## config.mk

```make
export PLATFORM = ihp-sg13g2
export DESIGN_NAME = timer_mode_ctrl
export DESIGN_NICKNAME = d
export VERILOG_FILES = /design/src/rtl/timer_mode_ctrl.sv
export SDC_FILE = /design/constraint.sdc
export NUM_CORES = 1
export LEC_CHECK = 0
export ABC_CLOCK_PERIOD_IN_PS = 1300
export BUFFER_PORTS_ARGS = -buffer_cell sg13g2_buf_2
export CORE_MARGIN = 24
export CORE_UTILIZATION = 45
export CTS_CLUSTER_DIAMETER = 80
export CTS_CLUSTER_SIZE = 4
export DETAILED_ROUTE_END_ITERATION = 6
export PLACE_DENSITY = 0.72
export SYNTH_ARGS = -nofsm -noshare
export SYNTH_HDL_FRONTEND = slang
export SYNTH_SLANG_ARGS = --single-unit
```

## constraint.sdc

```tcl
create_clock -name CLK -period 1.3 [get_ports CLK]
set_input_delay 0 -clock CLK [delete_from_list [all_inputs] [get_ports CLK]]
set_output_delay 0 -clock CLK [all_outputs]
set_load 0.05 [all_outputs]
```

## src/rtl/timer_mode_ctrl.sv

```systemverilog
// Mode controller and BCD time register for the mm:ss timer display.
// Debounces four active-low keys and sequences STOP/RUN/SET_SS/SET_MM.
module timer_mode_ctrl #(
    parameter int          DEBOUNCE_CYCLES = 500000,
    parameter int          DB_W            = 19,
    parameter logic [7:0]  PRESET_MM       = 8'h59
) (
    input  logic        CLK,
    input  logic        RST_N,
    input  logic [3:0]  KEY,
    input  logic        TICK,
    output logic [15:0] TIME_BCD,
    output logic [15:0] DIGIT,
    output logic [1:0]  MODE,
    output logic        LAP,
    output logic        WRAP
);

    typedef enum logic [1:0] {
        ST_STOP   = 2'd0,
        ST_RUN    = 2'd1,
        ST_SET_SS = 2'd2,
        ST_SET_MM = 2'd3
    } mode_t;

    localparam logic [DB_W-1:0] DB_LAST = DB_W'(DEBOUNCE_CYCLES - 1);

    // Key path state
    logic [3:0]      sync1_q;
    logic [3:0]      sync2_q;
    logic [3:0]      db_q;
    logic [3:0]      press_q;
    logic [DB_W-1:0] cnt_q [4];

    // Timer state
    mode_t       mode_q, mode_n;
    logic [15:0] time_q, time_n;
    logic [15:0] snap_q, snap_n;
    logic [15:0] digit_q, digit_n;
    logic        lap_q, lap_n;
    logic        wrap_q, wrap_n;

    // Increment tree for the live time
    logic [7:0]  ss_inc, mm_inc;
    logic        ss_carry, mm_carry;
    logic [15:0] tick_time;
    logic        tick_wrap;

    // BCD 00..59 increment; bit 8 is the carry out of 59 -> 00.
    function automatic logic [8:0] bcd60_inc(input logic [7:0] v);
        logic [8:0] r;
        if (v[3:0] == 4'd9) begin
            if (v[7:4] == 4'd5) begin
                r = {1'b1, 8'h00};
            end else begin
                r = {1'b0, v[7:4] + 4'd1, 4'd0};
            end
        end else begin
            r = {1'b0, v[7:4], v[3:0] + 4'd1};
        end
        return r;
    endfunction

    // Synchronise, debounce and edge-detect each key. The press pulse is
    // registered on the same edge that the debounced level falls.
    always_ff @(posedge CLK or negedge RST_N) begin
        if (!RST_N) begin
            sync1_q <= 4'hF;
            sync2_q <= 4'hF;
            db_q    <= 4'hF;
            press_q <= 4'h0;
            for (int i = 0; i < 4; i++) begin
                cnt_q[i] <= '0;
            end
        end else begin
            sync1_q <= KEY;
            sync2_q <= sync1_q;
            press_q <= 4'h0;
            for (int i = 0; i < 4; i++) begin
                if (sync2_q[i] == db_q[i]) begin
                    cnt_q[i] <= '0;
                end else if (cnt_q[i] == DB_LAST) begin
                    cnt_q[i]   <= '0;
                    db_q[i]    <= sync2_q[i];
                    press_q[i] <= ~sync2_q[i];
                end else begin
                    cnt_q[i] <= cnt_q[i] + DB_W'(1);
                end
            end
        end
    end

    assign {ss_carry, ss_inc} = bcd60_inc(time_q[7:0]);
    assign {mm_carry, mm_inc} = bcd60_inc(time_q[15:8]);
    assign tick_time = ss_carry ? {mm_inc, ss_inc} : {time_q[15:8], ss_inc};
    assign tick_wrap = ss_carry & mm_carry;

    always_ff @(posedge CLK or negedge RST_N) begin
        if (!RST_N) begin
            mode_q  <= ST_STOP;
            time_q  <= 16'h0000;
            snap_q  <= 16'h0000;
            digit_q <= 16'h0000;
            lap_q   <= 1'b0;
            wrap_q  <= 1'b0;
        end else begin
            mode_q  <= mode_n;
            time_q  <= time_n;
            snap_q  <= snap_n;
            digit_q <= digit_n;
            lap_q   <= lap_n;
            wrap_q  <= wrap_n;
        end
    end

    // Only the highest-priority press acts: P0 > P3 > P1 > P2.
    always_comb begin
        mode_n = mode_q;
        time_n = time_q;
        snap_n = snap_q;
        lap_n  = lap_q;
        wrap_n = 1'b0;

        if (press_q[0]) begin
            mode_n = ST_STOP;
            time_n = 16'h0000;
            lap_n  = 1'b0;
        end else if (press_q[3]) begin
            time_n = {PRESET_MM, 8'h00};
        end else if (press_q[1]) begin
            case (mode_q)
                ST_STOP: begin
                    mode_n = ST_RUN;
                end
                ST_RUN: begin
                    // A tick coinciding with the stop still counts.
                    mode_n = ST_STOP;
                    lap_n  = 1'b0;
                    if (TICK) begin
                        time_n = tick_time;
                        wrap_n = tick_wrap;
                    end
                end
                ST_SET_SS: begin
                    time_n[7:0] = ss_inc;
                end
                ST_SET_MM: begin
                    time_n[15:8] = mm_inc;
                end
                default: begin
                    mode_n = ST_STOP;
                end
            endcase
        end else if (press_q[2]) begin
            case (mode_q)
                ST_STOP:   mode_n = ST_SET_SS;
                ST_SET_SS: mode_n = ST_SET_MM;
                ST_SET_MM: mode_n = ST_STOP;
                ST_RUN: begin
                    lap_n = ~lap_q;
                    if (!lap_q) begin
                        snap_n = time_q;
                    end
                    if (TICK) begin
                        time_n = tick_time;
                        wrap_n = tick_wrap;
                    end
                end
                default: mode_n = ST_STOP;
            endcase
        end else if (mode_q == ST_RUN && TICK) begin
            time_n = tick_time;
            wrap_n = tick_wrap;
        end

        digit_n = lap_n ? snap_n : time_n;
    end

    assign TIME_BCD = time_q;
    assign DIGIT    = digit_q;
    assign MODE     = mode_q;
    assign LAP      = lap_q;
    assign WRAP     = wrap_q;

endmodule

```

=== After elaboration in Yosys (flattened, before gate mapping) ===
Cells that the tools add are included.

* Add/subtract/negate cells: 8
* Equality and inequality tests: 17
* Multiplexer cells: 56
* Bitwise logic cells: 10
* Reductions and logical operators: 9

{| class="wikitable"
|+ Operators with widths
! operator !! number
|-
| $mux W16 || 15
|-
| $mux W19 || 8
|-
| $add A19 B1 Y19 const B || 4
|-
| $eq A19 B19 Y1 const B || 4
|-
| $mux W9 || 4
|-
| $pmux W8 S2 || 2
|-
| $mux W1 || 21
|-
| $add A4 B1 Y4 const B || 4
|-
| $not A1 Y1 || 9
|-
| $eq A4 B3 Y1 const B || 2
|-
| $eq A4 B4 Y1 const B || 2
|-
| $mux W2 || 4
|-
| $reduce_and A2 Y1 || 4
|-
| $pmux W2 S3 || 1
|-
| $reduce_bool A5 Y1 || 1
|-
| $eq A1 B1 Y1 || 4
|-
| $eq A2 B2 Y1 const B || 2
|-
| $ne A4 B2 Y1 const B || 1
|-
| $pmux W2 S2 || 1
|-
| $reduce_and A4 Y1 || 1
|-
| $reduce_bool A3 Y1 || 1
|-
| $eq A2 B1 Y1 const B || 1
|-
| $logic_not A2 Y1 || 1
|-
| $ne A2 B2 Y1 const B || 1
|-
| 2 further kinds || 2
|}

* Bits in registers: 144
* Input port bits: 7
* Output and inout port bits: 36
* Word-level logic and storage cells: 117

=== Logic depth before layout (Yosys ltp) ===
Gate-level depths: netlist of run 1.

* Depth in word-level cells: 11
* Mapped depth: 9
* Gate-level depth less buffers: 5

=== Least setup slack after synthesis of run 1 ===
Ideal clock, no wire load.

* Path type: flip-flop to flip-flop
* From: register mode_q[0], in the netlist MODE[0]
* To: register digit_q[9], in the netlist DIGIT[9]
* Setup time: 119 ps
* Arrival time: 1289 ps
* Data required time: 1181 ps
* Slack: -108 ps
* Stages on the path, launching flop included: 7
* Buffers on the path: 1
* Clock period less this slack: 1408 ps
* Path through: dfrbpq_1 > buf_16 > nor2b_2 > nand4_1 > o21ai_1 > mux2_2 > a21o_1

* Cells in the longest elaborated chain, start to end: 8
* Elaborated cells on any way between the ends: 22
* Those cells by class: 2 x eq/ne; 19 x mux; 1 x reduce/logical

{| class="wikitable"
|+ Ends and longest elaborated chain
! item !! line !! text
|-
| start: declaration || 36 || <nowiki>mode_t mode_q, mode_n;</nowiki>
|-
| start signal: assignment || 107 || <nowiki>mode_q <= mode_n;</nowiki>
|-
| $eq A2 B1 Y1 || 131, 155, 171 ||
|-
| $logic_and A1 B1 Y1 || 171 || <nowiki>end else if (mode_q == ST_RUN && TICK) begin</nowiki>
|-
| $mux W16 || 171 ||
|-
| $mux W16 || 154 || <nowiki>end else if (press_q[2]) begin</nowiki>
|-
| $mux W16 || 130 || <nowiki>end else if (press_q[1]) begin</nowiki>
|-
| $mux W16 || 128 || <nowiki>end else if (press_q[3]) begin</nowiki>
|-
| $mux W16 || 124 || <nowiki>if (press_q[0]) begin</nowiki>
|-
| $mux W16 * || 176 || <nowiki>digit_n = lap_n ? snap_n : time_n;</nowiki>
|-
| net digit_n[9] || 39 || <nowiki>logic [15:0] digit_q, digit_n;</nowiki>
|-
| end signal: assignment || 110 || <nowiki>digit_q <= digit_n;</nowiki>
|-
| end: declaration || 39 ||
|}

The timed path passes the listed nets; every way through them passes the cells marked *.
A chain may end at the register's enable or synchronous reset.

=== Final worst setup path of run 1 ===
* From: register mode_q[1], in the netlist MODE[1]
* To: register digit_q[0], in the netlist DIGIT[0]

* Elaborated cells on any way between the ends: 22
* Those cells by class: 2 x eq/ne; 19 x mux; 1 x reduce/logical

{| class="wikitable"
|+ RTL lines
! item !! line !! text
|-
| $eq A2 B1 Y1 || 155 || <nowiki>case (mode_q)</nowiki>
|-
| $mux W16 || 155 ||
|-
| $mux W16 || 154 ||
|-
| $mux W16 || 130 ||
|-
| $mux W16 || 128 ||
|-
| $mux W16 || 124 ||
|-
| net snap_n[0] || 38 || <nowiki>logic [15:0] snap_q, snap_n;</nowiki>
|-
| $mux W16 || 176 ||
|-
| net digit_n[0] || 39 ||
|}

The timed path passes the listed nets, and every way through them passes these cells.

==> impl_results.html, run 1 <==
<table>
<tr><th>Metric</th><th>Value</th></tr>
<tr><th colspan="2">Worst setup path</th></tr>
<tr><td>Worst Path Required</td><td>1.55 ns</td></tr>
<tr><td>Type of the worst setup path</td><td>register to register</td></tr>
<tr><td>Kind of start point of the critical path</td><td>register</td></tr>
<tr><td>Cell chain of the critical path</td><td>nand2b_1 &gt; nor4_2 &gt; buf_8 &gt; buf_2 &gt; mux2_1 &gt; mux2_1</td></tr>
<tr><td>Delay contributed by the slowest stage of the critical path</td><td>0.22 ns</td></tr>
<tr><td>Dominant delay contributor by cell family on the critical path</td><td>simple AND/OR/NAND/NOR gates</td></tr>
<tr><td>CP most frequent cell</td><td>mux2_1</td></tr>
<tr><td>Critical-path cell with the highest stage delay</td><td>dfrbpq_1</td></tr>
<tr><td>Type of element capturing the critical path</td><td>register</td></tr>
<tr><td>Largest driver fanout on the critical path</td><td>8</td></tr>
<tr><td>Buf+Inv Stages, Crit Path</td><td>2</td></tr>
<tr><td>Arrival time at the worst endpoint</td><td>1.51 ns</td></tr>
<tr><th colspan="2">Cells and area</th></tr>
<tr><td>Layout Area Growth over Synthesis</td><td>17.9%</td></tr>
<tr><td>Number of diodes</td><td>0</td></tr>
<tr><td>Post-route cell area</td><td>15100 µm²</td></tr>
<tr><td>Multi-input gate area in the final layout</td><td>5110 µm²</td></tr>
<tr><td>Number of fillers in the final layout</td><td>1483</td></tr>
<tr><td>Layout net count</td><td>846</td></tr>
<tr><td>Sequential cell area in the final layout</td><td>7060 µm²</td></tr>
<tr><td>Fraction of layout cells with a size suffix above 1</td><td>15.6%</td></tr>
<tr><th colspan="2">STA</th></tr>
<tr><td>Fin Clk Skew</td><td>0.0190 ns</td></tr>
<tr><td>Slew Limit Headroom</td><td>88.2%</td></tr>
<tr><td>Maximum achievable frequency</td><td>797 MHz</td></tr>
<tr><td>Period Utilization, post-route</td><td>96.5%</td></tr>
<tr><td>Slew at the pin closest to its max-slew limit</td><td>0.296 ns</td></tr>
<tr><td>Final Hold Viols</td><td>0</td></tr>
<tr><td>Post-route minimum period</td><td>1.25 ns</td></tr>
<tr><td>Worst hold margin</td><td>0.0993 ns</td></tr>
<tr><td>Final critical-path setup slack</td><td>0.0453 ns</td></tr>
<tr><td>Setup TNS after final layout</td><td>0 ns</td></tr>
<tr><td>Final setup vio count</td><td>0</td></tr>
<tr><td>Max-slew violation count</td><td>0</td></tr>
<tr><td>Number of max-fanout violations in the final report</td><td>1</td></tr>
<tr><th colspan="2">CTS</th></tr>
<tr><td>CTS buffer count</td><td>49</td></tr>
<tr><td>Buffer type at the clock tree root</td><td>buf_8</td></tr>
<tr><td>H-tree depth</td><td>5</td></tr>
<tr><td>CTS Buffer Depth</td><td>3</td></tr>
<tr><td>Skew-Pair Late Insertion Delay</td><td>0.37 ns</td></tr>
<tr><td>Clock tree from TritonCTS</td><td>done</td></tr>
<tr><td>Clock slew at the register clock pins of the worst setup and hold paths</td><td>0.03 ns</td></tr>
<tr><td>CTS sink count</td><td>144</td></tr>
<tr><th colspan="2">Logic synthesis</th></tr>
<tr><td>Most numerous cell types in the synthesized netlist</td><td>dfrbpq_1, nor2_1, xnor2_1</td></tr>
<tr><td>Yosys top cell by area</td><td>dfrbpq_1</td></tr>
<tr><td>Flip-flop and latch count after synthesis</td><td>144</td></tr>
<tr><td>Total nets after synthesis</td><td>704</td></tr>
<tr><td>Proportion of netlist area held by the largest area contributor</td><td>55.0%</td></tr>
<tr><td>Dominant cell by count in the synthesized netlist</td><td>dfrbpq_1</td></tr>
<tr><td>Primary flip-flop cell chosen by synthesis mapping</td><td>dfrbpq_1</td></tr>
<tr><td>Number of standard cells after synthesis</td><td>697</td></tr>
<tr><td>Avg Synthesized Cell Area</td><td>18.4 µm²</td></tr>
<tr><td>Sequential cell area fraction in the yosys report</td><td>55.0%</td></tr>
<tr><td>Post-synthesis instance area</td><td>12800 µm²</td></tr>
<tr><td>Biggest area contributors in the synthesized netlist</td><td>dfrbpq_1, nor2_1, xnor2_1, xor2_1, mux2_1</td></tr>
<tr><td>Unique cell type count in the Yosys netlist</td><td>38</td></tr>
<tr><td>Synth Warn #</td><td>1</td></tr>
<tr><th colspan="2">GRT</th></tr>
<tr><td>Final global-route overflow total</td><td>0</td></tr>
<tr><td>Antenna violations before repair</td><td>0</td></tr>
<tr><td>Layer with the highest usage after global routing</td><td>Metal2</td></tr>
<tr><td>Vias in the first global route</td><td>5423</td></tr>
<tr><td>Metal3 track demand over resource in global routing</td><td>8.64%</td></tr>
<tr><td>GR Metal2 Demand/Resource</td><td>16.3%</td></tr>
<tr><td>Global-route usage over all layers</td><td>6.03%</td></tr>
<tr><td>Global-route wire length before repair</td><td>34200 µm</td></tr>
<tr><td>Pin count of the biggest net entering global routing</td><td>17</td></tr>
<tr><td>GR Layer Usage Metal4</td><td>0.0278%</td></tr>
<tr><th colspan="2">Drt</th></tr>
<tr><td>Routed wire per std cell</td><td>25.2 µm</td></tr>
<tr><td>Metal2 layer wirelength in the final routing</td><td>12300 µm</td></tr>
<tr><td>Antenna Nets Post-Route</td><td>0</td></tr>
<tr><td>Post-route DRC violation count</td><td>0</td></tr>
<tr><td>Amount of wire on Metal3 after detailed routing</td><td>8520 µm</td></tr>
<tr><td>TritonRoute pass-1 iters</td><td>4</td></tr>
<tr><td>Detail-routed via count per cell</td><td>6.31</td></tr>
<tr><td>Total vias in the final route</td><td>5384</td></tr>
<tr><td>WL Metal4</td><td>641 µm</td></tr>
<tr><td>Number of design-rule violations left by the first detailed-router iteration</td><td>285</td></tr>
<tr><td>Wire length after detailed routing</td><td>21500 µm</td></tr>
<tr><th colspan="2">Die</th></tr>
<tr><td>Horizontal die dimension</td><td>217 µm</td></tr>
<tr><td>Tapcells</td><td>0</td></tr>
<tr><td>Core area</td><td>28000 µm²</td></tr>
<tr><td>I/O Pins</td><td>43</td></tr>
<tr><td>Initial Util</td><td>45.8%</td></tr>
<tr><td>Cell Rows</td><td>44</td></tr>
<tr><td>Overall die height</td><td>217 µm</td></tr>
<tr><td>Die footprint</td><td>47000 µm²</td></tr>
<tr><th colspan="2">Worst hold path</th></tr>
<tr><td>Type of the worst min-delay path</td><td>primary input to register</td></tr>
<tr><th colspan="2">Power and ir drop</th></tr>
<tr><td>Proportion of total power due to net switching</td><td>14.9%</td></tr>
<tr><td>Share of total power in combinational logic</td><td>1.4%</td></tr>
<tr><td>Clock Power Share</td><td>46.1%</td></tr>
<tr><td>Worst ir drop on vdd</td><td>11.2 mV</td></tr>
<tr><td>Pwr per Cell Area</td><td>755 nW/µm²</td></tr>
<tr><td>Sequential share of power</td><td>52.5%</td></tr>
<tr><td>Net switching component of the power</td><td>1.71 mW</td></tr>
<tr><td>Pint</td><td>9.71 mW</td></tr>
<tr><td>Leakage power of the design</td><td>909 nW</td></tr>
<tr><th colspan="2">Place</th></tr>
<tr><td>IO Port Bufs</td><td>42</td></tr>
<tr><td>GPL Wtd Cong</td><td>0.522</td></tr>
<tr><td>Setup slack after placement</td><td>0.0327 ns</td></tr>
<tr><td>Cell area after placement</td><td>13300 µm²</td></tr>
<tr><td>Total half-perimeter wirelength after legalization and detailed placement</td><td>15500 µm</td></tr>
<tr><th colspan="2">Flow run</th></tr>
<tr><td>Reported max-cap violation count</td><td>0</td></tr>
<tr><th colspan="2">Status</th></tr>
<tr><td>Result of the run</td><td>complete, but fails checks</td></tr>
<tr><td>Failing checks</td><td>max-fanout violations</td></tr>
</table>
-- logic make-up (layout without fill, tap and decap cells) --
| logic type | count (synthesis) | in the layout | synth area share (%) |
|---|---|---|---|
| compound gates | 50 | 50 | 3.94 |
| simple gates | 321 | 321 | 23.1 |
| flops | 144 | 144 | 55.0 |
| mux | 26 | 26 | 3.69 |
| buf+inv | 76 | 232 | 5.27 |
| xor+xnor | 80 | 80 | 9.05 |
-- flip-flops by register name (all words and copies together) (netlist names) --
name / flops
cnt_q: 76
DIGIT: 16
TIME_BCD: 16
snap_q: 16
db_q: 4
press_q: 4
sync1_q: 4
sync2_q: 4
MODE: 2
LAP: 1
WRAP: 1
-- routing by layer --
metal	vias to the layer above	part of all wire, %
Metal1	2761	-
Metal2	2490	57
Metal3	133	40
Metal4	0	3.0
Metal5	-	0
-- worst reg2reg max path, stage by stage (launching register included) --
cell      delay, ns
dfrbpq_1       0.22
nand2b_1       0.14
nor4_2         0.19
buf_8          0.14
buf_2          0.14
mux2_1         0.20
mux2_1         0.13
-- final timing paths --
check                                startpoint                   end  slack [ns]  depth (start not counted)
setup reg to reg            MODE[1]$_DFFE_PN0P_    DIGIT[0]$_DFF_PN0_        0.05                          6
setup / recovery            MODE[1]$_DFFE_PN0P_    DIGIT[0]$_DFF_PN0_        0.05                          6
max in group asynchronous                 RST_N   snap_q[4]$_DFF_PN0_        0.55                          4
min in group asynchronous                 RST_N   cnt_q[60]$_DFF_PN0_        0.35                          3
hold reg to reg            sync1_q[0]$_DFF_PN1_  sync2_q[0]$_DFF_PN1_        0.19                          0
hold / removal                           KEY[0]  sync1_q[0]$_DFF_PN1_         0.1                          3
-- through the flow --
step                      power [mW]  util, %  cells
after floorplan                 6.10        -    697
after global placement          6.19     47.5    770
after detailed placement        6.19     47.5    770
after CTS                       11.5     53.5    840
after global routing            11.7     54.0    853
final                           11.4     54.0    853
-- cell usage in the layout (no fill, tap or decap), types with 20 or more instances in the layout --
master / instances
nand4_1: 31
nor3_1: 20
o21ai_1: 22
nand3_1: 33
inv_1: 46
dfrbpq_1: 141
buf_1: 72
nor2_1: 98
buf_8: 35
buf_2: 54
xor2_1: 37
mux2_1: 25
xnor2_1: 43
nand2_1: 34
-- cell type report --
cell class                 instances  area share [%]
timing repair buffer             137            7.94
clock buffer                      49            9.94
multi-input combinational        477            33.8
sequential                       144            46.7
inverter                          30            1.08
clock inverter                    16           0.576
-- power by group through the flow --
stage	combinational [mW]	clock [mW]	sequential, mW
3_5_place_dp	0.148	0	6.05
6_report	0.157	5.26	6.00
3_3_place_gp	0.144	0	6.04
2_1_floorplan	0.0593	0	6.04
5_1_grt	0.177	5.51	6.00
4_1_cts	0.159	5.30	6.00
-- repair_timing --
action                                  in CTS  in global routing
hold buffers                                 5                  1
endpoints found under the setup margin       0                 24
hold endpoints to repair                     5                  1
setup buffers                                0                 12
gates resized for setup                      0                  7
Power figures use the tool's default switching activity.
==> inputs of run 2 (changes only) <==
--- a/config.mk
+++ b/config.mk
@@ -6,4 +6,5 @@
 export NUM_CORES = 1
 export LEC_CHECK = 0
+export ABC_AREA = 1
 export ABC_CLOCK_PERIOD_IN_PS = 1300
 export BUFFER_PORTS_ARGS = -buffer_cell sg13g2_buf_2
@@ -13,5 +14,5 @@
 export CTS_CLUSTER_SIZE = 4
 export DETAILED_ROUTE_END_ITERATION = 6
-export PLACE_DENSITY = 0.72
+export PLACE_DENSITY = 0.73
 export SYNTH_ARGS = -nofsm -noshare
 export SYNTH_HDL_FRONTEND = slang
==> constraint.sdc (replaced) <==
create_clock -name CLK -period 1.3 [get_ports CLK]
set_input_delay 0 -clock CLK [delete_from_list [all_inputs] [get_ports CLK]]
set_output_delay 0 -clock CLK [all_outputs]
set_load 0.02 [all_outputs]
==> run 2 against run 1 <==
The flow finishes with violations (max-fanout violations, negative setup slack). Clock-buffer cell count unchanged. Synthesized cell count decreased by 4.0%. Final cell count increased by 14%. Flip-flop and latch count unchanged. Clock power about the same. Worst setup slack got worse by 0.33 ns. Largest power group unchanged. Combinational power increased by 22%. Clock skew decreased by 0.013 ns.
==> impl_results.html, run 2 <==
<table>
<tr><th>Metric</th><th>Value</th></tr>
<tr><th colspan="2">STA</th></tr>
<tr><td>Final setup vio count</td><td>38 (+38)</td></tr>
<tr><td>Maximum achievable frequency</td><td>630 MHz (-21%)</td></tr>
<tr><td>RSZ-0062 raised after global routing</td><td>yes</td></tr>
<tr><td>Slew Limit Headroom</td><td>89.4% (+1.2 points)</td></tr>
<tr><td>Slew at the pin closest to its max-slew limit</td><td>0.265 ns (-0.0305 ns)</td></tr>
<tr><td>Final critical-path setup slack</td><td>-0.288 ns (-0.334 ns)</td></tr>
<tr><td>Fin Clk Skew</td><td>0.00560 ns (-0.0134 ns)</td></tr>
<tr><td>Final Hold Viols</td><td>0 (unchanged)</td></tr>
<tr><td>Worst hold margin</td><td>0.0982 ns (-0.00107 ns)</td></tr>
<tr><td>Max-slew violation count</td><td>0 (unchanged)</td></tr>
<tr><td>Post-route minimum period</td><td>1.59 ns (+0.334 ns)</td></tr>
<tr><td>Number of max-fanout violations in the final report</td><td>1 (unchanged)</td></tr>
<tr><td>Period Utilization, post-route</td><td>122% (+26 points)</td></tr>
<tr><th colspan="2">Die</th></tr>
<tr><td>Horizontal die dimension</td><td>208 µm (-4.2%)</td></tr>
<tr><td>Initial Util</td><td>46.4% (+0.65 points)</td></tr>
<tr><td>I/O Pins</td><td>43 (unchanged)</td></tr>
<tr><td>Die footprint</td><td>43100 µm² (-8.3%)</td></tr>
<tr><td>Overall die height</td><td>208 µm (-4.2%)</td></tr>
<tr><td>Cell Rows</td><td>41 (-6.8%)</td></tr>
<tr><td>Core area</td><td>24700 µm² (-12%)</td></tr>
<tr><td>Tapcells</td><td>0 (unchanged)</td></tr>
<tr><th colspan="2">Power and ir drop</th></tr>
<tr><td>Worst ir drop on vdd</td><td>8.71 mV (-22%)</td></tr>
<tr><td>Pint</td><td>9.76 mW (+0.48%)</td></tr>
<tr><td>Net switching component of the power</td><td>1.72 mW (+0.68%)</td></tr>
<tr><td>Proportion of total power due to net switching</td><td>15.0% (+0.026 points)</td></tr>
<tr><td>Share of total power in combinational logic</td><td>1.7% (+0.3 points)</td></tr>
<tr><td>Leakage power of the design</td><td>693 nW (-24%)</td></tr>
<tr><td>Clock Power Share</td><td>45.9% (-0.2 points)</td></tr>
<tr><td>Pwr per Cell Area</td><td>737 nW/µm² (-2.3%)</td></tr>
<tr><td>Sequential share of power</td><td>52.5% (about the same)</td></tr>
<tr><td>Final total power</td><td>11.5 mW (+0.51%)</td></tr>
<tr><th colspan="2">Place</th></tr>
<tr><td>Total half-perimeter wirelength after legalization and detailed placement</td><td>14200 µm (-8.5%)</td></tr>
<tr><td>GPL Wtd Cong</td><td>0.482 (-7.7%)</td></tr>
<tr><td>IO Port Bufs</td><td>42 (unchanged)</td></tr>
<tr><td>Setup slack after placement</td><td>-0.193 ns (-0.226 ns)</td></tr>
<tr><td>Placed Cells</td><td>825 (+7.1%)</td></tr>
<tr><th colspan="2">CTS</th></tr>
<tr><td>Clock tree from TritonCTS</td><td>done</td></tr>
<tr><td>Skew-Pair Late Insertion Delay</td><td>0.37 ns (about the same)</td></tr>
<tr><td>CTS Buffer Depth</td><td>3 (unchanged)</td></tr>
<tr><td>Clock slew at the register clock pins of the worst setup and hold paths</td><td>0.02 ns (about the same)</td></tr>
<tr><td>CTS sink count</td><td>144 (unchanged)</td></tr>
<tr><td>Buffer type at the clock tree root</td><td>buf_8</td></tr>
<tr><td>CTS buffer count</td><td>49 (unchanged)</td></tr>
<tr><td>H-tree depth</td><td>5 (unchanged)</td></tr>
<tr><th colspan="2">Worst setup path</th></tr>
<tr><td>Type of element capturing the critical path</td><td>register</td></tr>
<tr><td>Cell chain of the critical path</td><td>nand3_1 &gt; nor3_2 &gt; nand4_1 &gt; buf_2 &gt; nor3_2 &gt; nand4_1 &gt; nor3_2 &gt; nand2_2 &gt; nor2b_2 &gt; nor2_2 &gt; nor2_2</td></tr>
<tr><td>Delay contributed by the slowest stage of the critical path</td><td>0.20 ns (-0.02 ns)</td></tr>
<tr><td>Type of the worst setup path</td><td>register to register</td></tr>
<tr><td>Depth of the worst register-to-register path</td><td>11 (+5)</td></tr>
<tr><td>Buf+Inv Stages, Crit Path</td><td>1 (-1)</td></tr>
<tr><td>Arrival time at the worst endpoint</td><td>1.83 ns (+0.32 ns)</td></tr>
<tr><td>Worst Path Required</td><td>1.54 ns (about the same)</td></tr>
<tr><td>Critical register-to-register path startpoint</td><td>cnt_q[0]$_DFF_PN0_</td></tr>
<tr><td>Kind of start point of the critical path</td><td>register</td></tr>
<tr><td>Critical-path cell with the highest stage delay</td><td>nor3_2</td></tr>
<tr><td>Register-to-register path setup slack</td><td>-0.29 ns (-0.33 ns)</td></tr>
<tr><td>Largest driver fanout on the critical path</td><td>5 (-3)</td></tr>
<tr><td>Critical Path Start</td><td>cnt_q[0]$_DFF_PN0_</td></tr>
<tr><td>CP most frequent cell</td><td>nor3_2</td></tr>
<tr><td>Dominant delay contributor by cell family on the critical path</td><td>simple AND/OR/NAND/NOR gates</td></tr>
<tr><td>Reg-to-Reg End</td><td>cnt_q[17]$_DFF_PN0_</td></tr>
<tr><th colspan="2">Logic synthesis</th></tr>
<tr><td>Synth Warn #</td><td>1 (unchanged)</td></tr>
<tr><td>Post-synthesis instance area</td><td>11500 µm² (-11%)</td></tr>
<tr><td>Number of standard cells after synthesis</td><td>669 (-4.0%)</td></tr>
<tr><td>Dominant cell by count in the synthesized netlist</td><td>dfrbpq_1</td></tr>
<tr><td>Sequential cell area fraction in the yosys report</td><td>61.5% (+6.5 points)</td></tr>
<tr><td>Most numerous cell types in the synthesized netlist</td><td>dfrbpq_1, nor2_1, inv_1</td></tr>
<tr><td>Proportion of netlist area held by the largest area contributor</td><td>61.5% (+6.5 points)</td></tr>
<tr><td>Biggest area contributors in the synthesized netlist</td><td>dfrbpq_1, nor2_1, nor3_1, inv_1, nand2_1</td></tr>
<tr><td>Avg Synthesized Cell Area</td><td>17.1 µm² (-6.9%)</td></tr>
<tr><td>Flip-flop and latch count after synthesis</td><td>144 (unchanged)</td></tr>
<tr><td>Unique cell type count in the Yosys netlist</td><td>26 (-32%)</td></tr>
<tr><td>Primary flip-flop cell chosen by synthesis mapping</td><td>dfrbpq_1</td></tr>
<tr><td>Total nets after synthesis</td><td>676 (-4.0%)</td></tr>
<tr><td>Yosys top cell by area</td><td>dfrbpq_1</td></tr>
<tr><th colspan="2">GRT</th></tr>
<tr><td>Global-route usage over all layers</td><td>6.59% (+0.57 points)</td></tr>
<tr><td>Pin count of the biggest net entering global routing</td><td>17 (unchanged)</td></tr>
<tr><td>Vias in the first global route</td><td>5609 (+3.4%)</td></tr>
<tr><td>Global-route wire length before repair</td><td>33800 µm (-1.0%)</td></tr>
<tr><td>Final global-route overflow total</td><td>0 (unchanged)</td></tr>
<tr><td>Antenna violations before repair</td><td>0 (unchanged)</td></tr>
<tr><th colspan="2">Cells and area</th></tr>
<tr><td>Number of fillers in the final layout</td><td>1164 (-22%)</td></tr>
<tr><td>Biggest register</td><td>cnt_q</td></tr>
<tr><td>Number of diodes</td><td>0 (unchanged)</td></tr>
<tr><td>Final standard cell count with taps included and fillers excluded</td><td>976 (+14%)</td></tr>
<tr><td>Leading cell type in the layout, fill and taps excluded</td><td>buf_1</td></tr>
<tr><td>Layout Area Growth over Synthesis</td><td>35.7%</td></tr>
<tr><td>Flip-flop count of the largest register, all copies and words added</td><td>76 (unchanged)</td></tr>
<tr><td>Commonest cells after routing, fill and taps aside</td><td>buf_1, dfrbpq_1, inv_1</td></tr>
<tr><td>Layout net count</td><td>969 (+15%)</td></tr>
<tr><td>Fraction of layout cells with a size suffix above 1</td><td>27.0% (+11 points)</td></tr>
<tr><th colspan="2">Drt</th></tr>
<tr><td>TritonRoute pass-1 iters</td><td>5 (+1)</td></tr>
<tr><td>Wire length after detailed routing</td><td>22200 µm (+3.4%)</td></tr>
<tr><td>Total vias in the final route</td><td>5747 (+6.7%)</td></tr>
<tr><td>Antenna Nets Post-Route</td><td>0 (unchanged)</td></tr>
<tr><td>Post-route DRC violation count</td><td>0 (unchanged)</td></tr>
<tr><td>Detail-routed via count per cell</td><td>5.89 (-6.7%)</td></tr>
<tr><td>Routed wire per std cell</td><td>22.8 µm (-9.6%)</td></tr>
<tr><td>Number of design-rule violations left by the first detailed-router iteration</td><td>353 (+24%)</td></tr>
<tr><th colspan="2">Worst hold path</th></tr>
<tr><td>Source of the worst hold timing path</td><td>TICK</td></tr>
<tr><td>Worst Hold End</td><td>WRAP$_DFF_PN0_</td></tr>
<tr><td>Hold Path Depth</td><td>7 (+4)</td></tr>
<tr><td>Type of the worst min-delay path</td><td>primary input to register</td></tr>
<tr><th colspan="2">Status</th></tr>
<tr><td>Failing checks</td><td>max-fanout violations, negative setup slack</td></tr>
<tr><td>Result of the run</td><td>complete, but fails checks</td></tr>
<tr><th colspan="2">Flow run</th></tr>
<tr><td>Reported max-cap violation count</td><td>0 (unchanged)</td></tr>
</table>
run 2: how the worst max path moves through the flow:
| stage | to | slack (ns) | cells past startpoint |
|---|---|---|---|
| final | cnt_q[17]$_DFF_PN0_ | -0.29 | 11 |
| after global routing | cnt_q[17]$_DFF_PN0_ | -0.43 | 11 |
| after global placement | cnt_q[17]$_DFF_PN0_ | -0.07 | 10 |
| after detailed placement | cnt_q[15]$_DFF_PN0_ | -0.19 | 9 |
| after floorplan | cnt_q[18]$_DFF_PN0_ | -0.15 | 9 |
| after CTS | cnt_q[17]$_DFF_PN0_ | -0.15 | 10 |
run 2: layout make-up:
type | count | area [µm²] | share of cell area, %
clock buffers | 49 | 1500 | 9.66
clock inverters | 16 | 87.1 | 0.560
inverters | 106 | 626 | 4.02
multi-input cells | 408 | 4130 | 26.6
flip-flops and latches | 144 | 7080 | 45.5
repair buffers | 253 | 2140 | 13.7
run 2: routing by layer:
layer	track usage (%)	up-vias	wire length, µm
Metal5	0	-	35
Metal4	0.0412	2	1120
Metal3	9.17	207	8430
Metal2	18.2	2647	12600
Metal1	-	2891	-
run 2: kinds of logic (layout without fill, tap and decap cells):
| logic type | after synthesis | in the layout | share of synthesized area (%) |
|---|---|---|---|
| buf+inv | 117 | 424 | 5.73 |
| xor+xnor | 9 | 9 | 1.14 |
| mux | 13 | 13 | 2.06 |
| simple gates | 341 | 341 | 26.0 |
| compound gates | 45 | 45 | 3.61 |
| flops | 144 | 144 | 61.5 |
run 2: through the flow:
stage / instance area [µm²] / setup TNS (ns) / util, %
3_3_place_gp: 12700 / -0.856 / 51.6
5_1_grt: 15600 / -10.42 / 63.0
4_1_cts: 15000 / -2.08 / 60.8
2_1_floorplan: 11500 / -1.80 / -
3_5_place_dp: 12700 / -3.15 / 51.6
6_report: 15600 / -4.15 / 63.0
run 2: timing repair:
action,in CTS,in global routing
pin swaps,18,47
cloned,0,0
gates resized for setup,41,92
hold endpoints to repair,5,0
endpoints found under the setup margin,43,72
hold buffers,5,0
setup buffers,69,47
run 2: worst register-to-register path: stages (launching register included):
cell and delay (ns):
dfrbpq_2 0.18, nand3_1 0.13, nor3_2 0.15, nand4_1 0.13, buf_2 0.12, nor3_2 0.10, nand4_1 0.15, nor3_2 0.20
nand2_2 0.10, nor2b_2 0.10, nor2_2 0.05, nor2_2 0.05
run 2: power groups by stage:
stage                     Clock [mW]  Combinational (mW)  Sequential [mW]
after floorplan                    0              0.0433             6.07
after global placement             0               0.148             6.07
after detailed placement           0               0.154             6.07
after CTS                       5.31               0.177             6.02
after global routing            5.54               0.213             6.02
final                           5.26               0.191             6.02
==> inputs of run 3 (changes only) <==
Settings changed: SKIP_CTS_REPAIR_TIMING set to 1.
==> run 3 against run 2 <==
The flow still finishes with violations (max-fanout violations, negative setup slack). Final cell count down 2.8%. Flip-flop and latch count unchanged. Worst hold slack worse by 0.049 ns. Clock skew up 0.0049 ns. Core utilization down 1.3 points. Largest cell class unchanged. Largest power group unchanged.
==> impl_results.html, run 3 (same netlist as run 2, synthesis figures left out) <==
<table>
<tr><th>Metric</th><th>Value</th></tr>
<tr><th colspan="2">Power and ir drop</th></tr>
<tr><td>Final total power</td><td>11.5 mW (about the same)</td></tr>
<tr><td>Pwr per Cell Area</td><td>753 nW/µm² (+2.2%)</td></tr>
<tr><td>Worst ir drop on vdd</td><td>7.22 mV (-17%)</td></tr>
<tr><td>Leakage power of the design</td><td>703 nW (+1.5%)</td></tr>
<tr><th colspan="2">Worst setup path</th></tr>
<tr><td>Arrival time at the worst endpoint</td><td>1.82 ns (about the same)</td></tr>
<tr><td>Dominant delay contributor by cell family on the critical path</td><td>simple AND/OR/NAND/NOR gates</td></tr>
<tr><td>Type of element capturing the critical path</td><td>register</td></tr>
<tr><td>CP most frequent cell</td><td>nor3_2</td></tr>
<tr><td>Buf+Inv Stages, Crit Path</td><td>0 (-1)</td></tr>
<tr><td>Cell chain of the critical path</td><td>nand3_1 &gt; nor3_2 &gt; nand4_1 &gt; nor3_2 &gt; nand4_1 &gt; nor3_2 &gt; nand2_2 &gt; nor2b_2 &gt; nor2_1 &gt; nor2_2</td></tr>
<tr><td>Largest driver fanout on the critical path</td><td>5 (unchanged)</td></tr>
<tr><td>Critical-path cell with the highest stage delay</td><td>nand4_1</td></tr>
<tr><td>Kind of start point of the critical path</td><td>register</td></tr>
<tr><td>Type of the worst setup path</td><td>register to register</td></tr>
<tr><td>Delay contributed by the slowest stage of the critical path</td><td>0.22 ns (+0.02 ns)</td></tr>
<tr><td>Worst Path Required</td><td>1.55 ns (about the same)</td></tr>
<tr><th colspan="2">GRT</th></tr>
<tr><td>Antenna violations before repair</td><td>0 (unchanged)</td></tr>
<tr><td>Global-route usage over all layers</td><td>6.20% (-0.39 points)</td></tr>
<tr><td>Final global-route overflow total</td><td>0 (unchanged)</td></tr>
<tr><td>Global-route wire length before repair</td><td>31700 µm (-6.3%)</td></tr>
<tr><td>Vias in the first global route</td><td>5305 (-5.4%)</td></tr>
<tr><td>Pin count of the biggest net entering global routing</td><td>17 (unchanged)</td></tr>
<tr><th colspan="2">Die</th></tr>
<tr><td>Tapcells</td><td>0 (unchanged)</td></tr>
<tr><td>Overall die height</td><td>208 µm (unchanged)</td></tr>
<tr><td>Initial Util</td><td>46.4% (unchanged)</td></tr>
<tr><td>Horizontal die dimension</td><td>208 µm (unchanged)</td></tr>
<tr><td>Cell Rows</td><td>41 (unchanged)</td></tr>
<tr><td>I/O Pins</td><td>43 (unchanged)</td></tr>
<tr><td>Core area</td><td>24700 µm² (unchanged)</td></tr>
<tr><td>Die footprint</td><td>43100 µm² (unchanged)</td></tr>
<tr><th colspan="2">Cells and area</th></tr>
<tr><td>Commonest cells after routing, fill and taps aside</td><td>buf_1, dfrbpq_1, inv_1</td></tr>
<tr><td>Fraction of layout cells with a size suffix above 1</td><td>23.7% (-3.3 points)</td></tr>
<tr><td>Layout Area Growth over Synthesis</td><td>32.8%</td></tr>
<tr><td>Biggest register</td><td>cnt_q</td></tr>
<tr><td>Leading cell type in the layout, fill and taps excluded</td><td>buf_1</td></tr>
<tr><td>Layout net count</td><td>942 (-2.8%)</td></tr>
<tr><td>Final standard cell count with taps included and fillers excluded</td><td>949 (-2.8%)</td></tr>
<tr><td>Flip-flop count of the largest register, all copies and words added</td><td>76 (unchanged)</td></tr>
<tr><td>Post-route cell area</td><td>15200 µm² (-2.1%)</td></tr>
<tr><td>Share of the core filled with cells in the final layout</td><td>61.7% (-1.3 points)</td></tr>
<tr><td>Number of diodes</td><td>0 (unchanged)</td></tr>
<tr><th colspan="2">Drt</th></tr>
<tr><td>Amount of wire on Metal3 after detailed routing</td><td>8230 µm (-2.3%)</td></tr>
<tr><td>Antenna Nets Post-Route</td><td>0 (unchanged)</td></tr>
<tr><td>Detail-routed via count per cell</td><td>5.86 (-0.52%)</td></tr>
<tr><td>Total vias in the final route</td><td>5559 (-3.3%)</td></tr>
<tr><td>Post-route DRC violation count</td><td>0 (unchanged)</td></tr>
<tr><td>Metal2 layer wirelength in the final routing</td><td>12000 µm (-5.3%)</td></tr>
<tr><td>TritonRoute pass-1 iters</td><td>4 (-1)</td></tr>
<tr><td>Number of design-rule violations left by the first detailed-router iteration</td><td>351 (-0.57%)</td></tr>
<tr><td>Wire length after detailed routing</td><td>21000 µm (-5.4%)</td></tr>
<tr><td>WL Metal4</td><td>832 µm (-26%)</td></tr>
<tr><td>Routed wire per std cell</td><td>22.2 µm (-2.7%)</td></tr>
<tr><th colspan="2">Flow run</th></tr>
<tr><td>Reported max-cap violation count</td><td>0 (unchanged)</td></tr>
<tr><th colspan="2">STA</th></tr>
<tr><td>Number of max-fanout violations in the final report</td><td>1 (unchanged)</td></tr>
<tr><td>Slew at the pin closest to its max-slew limit</td><td>0.261 ns (-0.00430 ns)</td></tr>
<tr><td>Fin Clk Skew</td><td>0.0105 ns (+0.00492 ns)</td></tr>
<tr><td>Final critical-path setup slack</td><td>-0.272 ns (+0.0162 ns)</td></tr>
<tr><td>Worst hold margin</td><td>0.0497 ns (-0.0486 ns)</td></tr>
<tr><td>Maximum achievable frequency</td><td>636 MHz (+1.0%)</td></tr>
<tr><td>Slew Limit Headroom</td><td>89.6% (+0.17 points)</td></tr>
<tr><td>Max-slew violation count</td><td>0 (unchanged)</td></tr>
<tr><td>RSZ-0062 raised after global routing</td><td>yes</td></tr>
<tr><td>Post-route minimum period</td><td>1.57 ns (-0.0162 ns)</td></tr>
<tr><td>Setup TNS after final layout</td><td>-4.85 ns (-0.699 ns)</td></tr>
<tr><td>Period Utilization, post-route</td><td>121% (-1.2 points)</td></tr>
<tr><td>Final Hold Viols</td><td>0 (unchanged)</td></tr>
<tr><td>Final setup vio count</td><td>45 (+18%)</td></tr>
<tr><th colspan="2">Status</th></tr>
<tr><td>Result of the run</td><td>complete, but fails checks</td></tr>
<tr><td>Failing checks</td><td>max-fanout violations, negative setup slack</td></tr>
<tr><th colspan="2">CTS</th></tr>
<tr><td>Clock tree from TritonCTS</td><td>done</td></tr>
<tr><td>CTS sink count</td><td>144 (unchanged)</td></tr>
<tr><td>H-tree depth</td><td>5 (unchanged)</td></tr>
<tr><td>Clock slew at the register clock pins of the worst setup and hold paths</td><td>0.02 ns (about the same)</td></tr>
<tr><td>CTS buffer count</td><td>49 (unchanged)</td></tr>
<tr><td>CTS Buffer Depth</td><td>3 (unchanged)</td></tr>
<tr><td>Buffer type at the clock tree root</td><td>buf_8</td></tr>
<tr><td>Skew-Pair Late Insertion Delay</td><td>0.37 ns (about the same)</td></tr>
<tr><th colspan="2">Place</th></tr>
<tr><td>IO Port Bufs</td><td>42 (unchanged)</td></tr>
<tr><td>GPL Wtd Cong</td><td>0.482 (unchanged)</td></tr>
<tr><td>Setup slack after placement</td><td>-0.193 ns (unchanged)</td></tr>
<tr><td>Cell area after placement</td><td>12700 µm² (unchanged)</td></tr>
<tr><td>Total half-perimeter wirelength after legalization and detailed placement</td><td>14200 µm (unchanged)</td></tr>
<tr><td>Placed Cells</td><td>825 (unchanged)</td></tr>
<tr><th colspan="2">Worst hold path</th></tr>
<tr><td>Type of the worst min-delay path</td><td>primary input to register</td></tr>
</table>
## run 3: area by class of cell
type	count	area [µm²]
repair buffers	226	1910
clock buffers	49	1500
inverters	106	624
multi-input cells	408	4040
clock inverters	16	87.1
fillers	1211	9460
flip-flops and latches	144	7070
## run 3: worst paths after layout
check | startpoint | endpoint | slack, ns | depth (start not counted)
setup / recovery | cnt_q[2]$_DFF_PN0_ | cnt_q[17]$_DFF_PN0_ | -0.27 | 10
hold / removal | TICK | WRAP$_DFF_PN0_ | 0.05 | 6
setup reg to reg | cnt_q[2]$_DFF_PN0_ | cnt_q[17]$_DFF_PN0_ | -0.27 | 10
hold reg to reg | sync1_q[2]$_DFF_PN1_ | sync2_q[2]$_DFF_PN1_ | 0.19 | 0
max in group asynchronous | RST_N | cnt_q[68]$_DFF_PN0_ | 0.50 | 4
min in group asynchronous | RST_N | cnt_q[22]$_DFF_PN0_ | 0.27 | 2
## run 3: worst reg2reg max path, delay by kind of cell, from the launching register on
family / cells / stage delay [ns]
simple gates: 10 / 1.28
flops: 1 / 0.18
## run 3: power by group
group,internal (mW),total [mW],switching (mW)
clock,3.68,5.28,1.60
sequential,6.01,6.02,0.0122
combinational,0.0624,0.179,0.117
total,9.75,11.5,1.73
## run 3: routing by layer
| layer | GRT usage, % | share of wire, % |
|---|---|---|
| Metal2 | 16.8 | 57 |
| Metal3 | 8.85 | 39 |
| Metal4 | 0.0721 | 4.0 |
| Metal5 | 0 | 0.0048 |
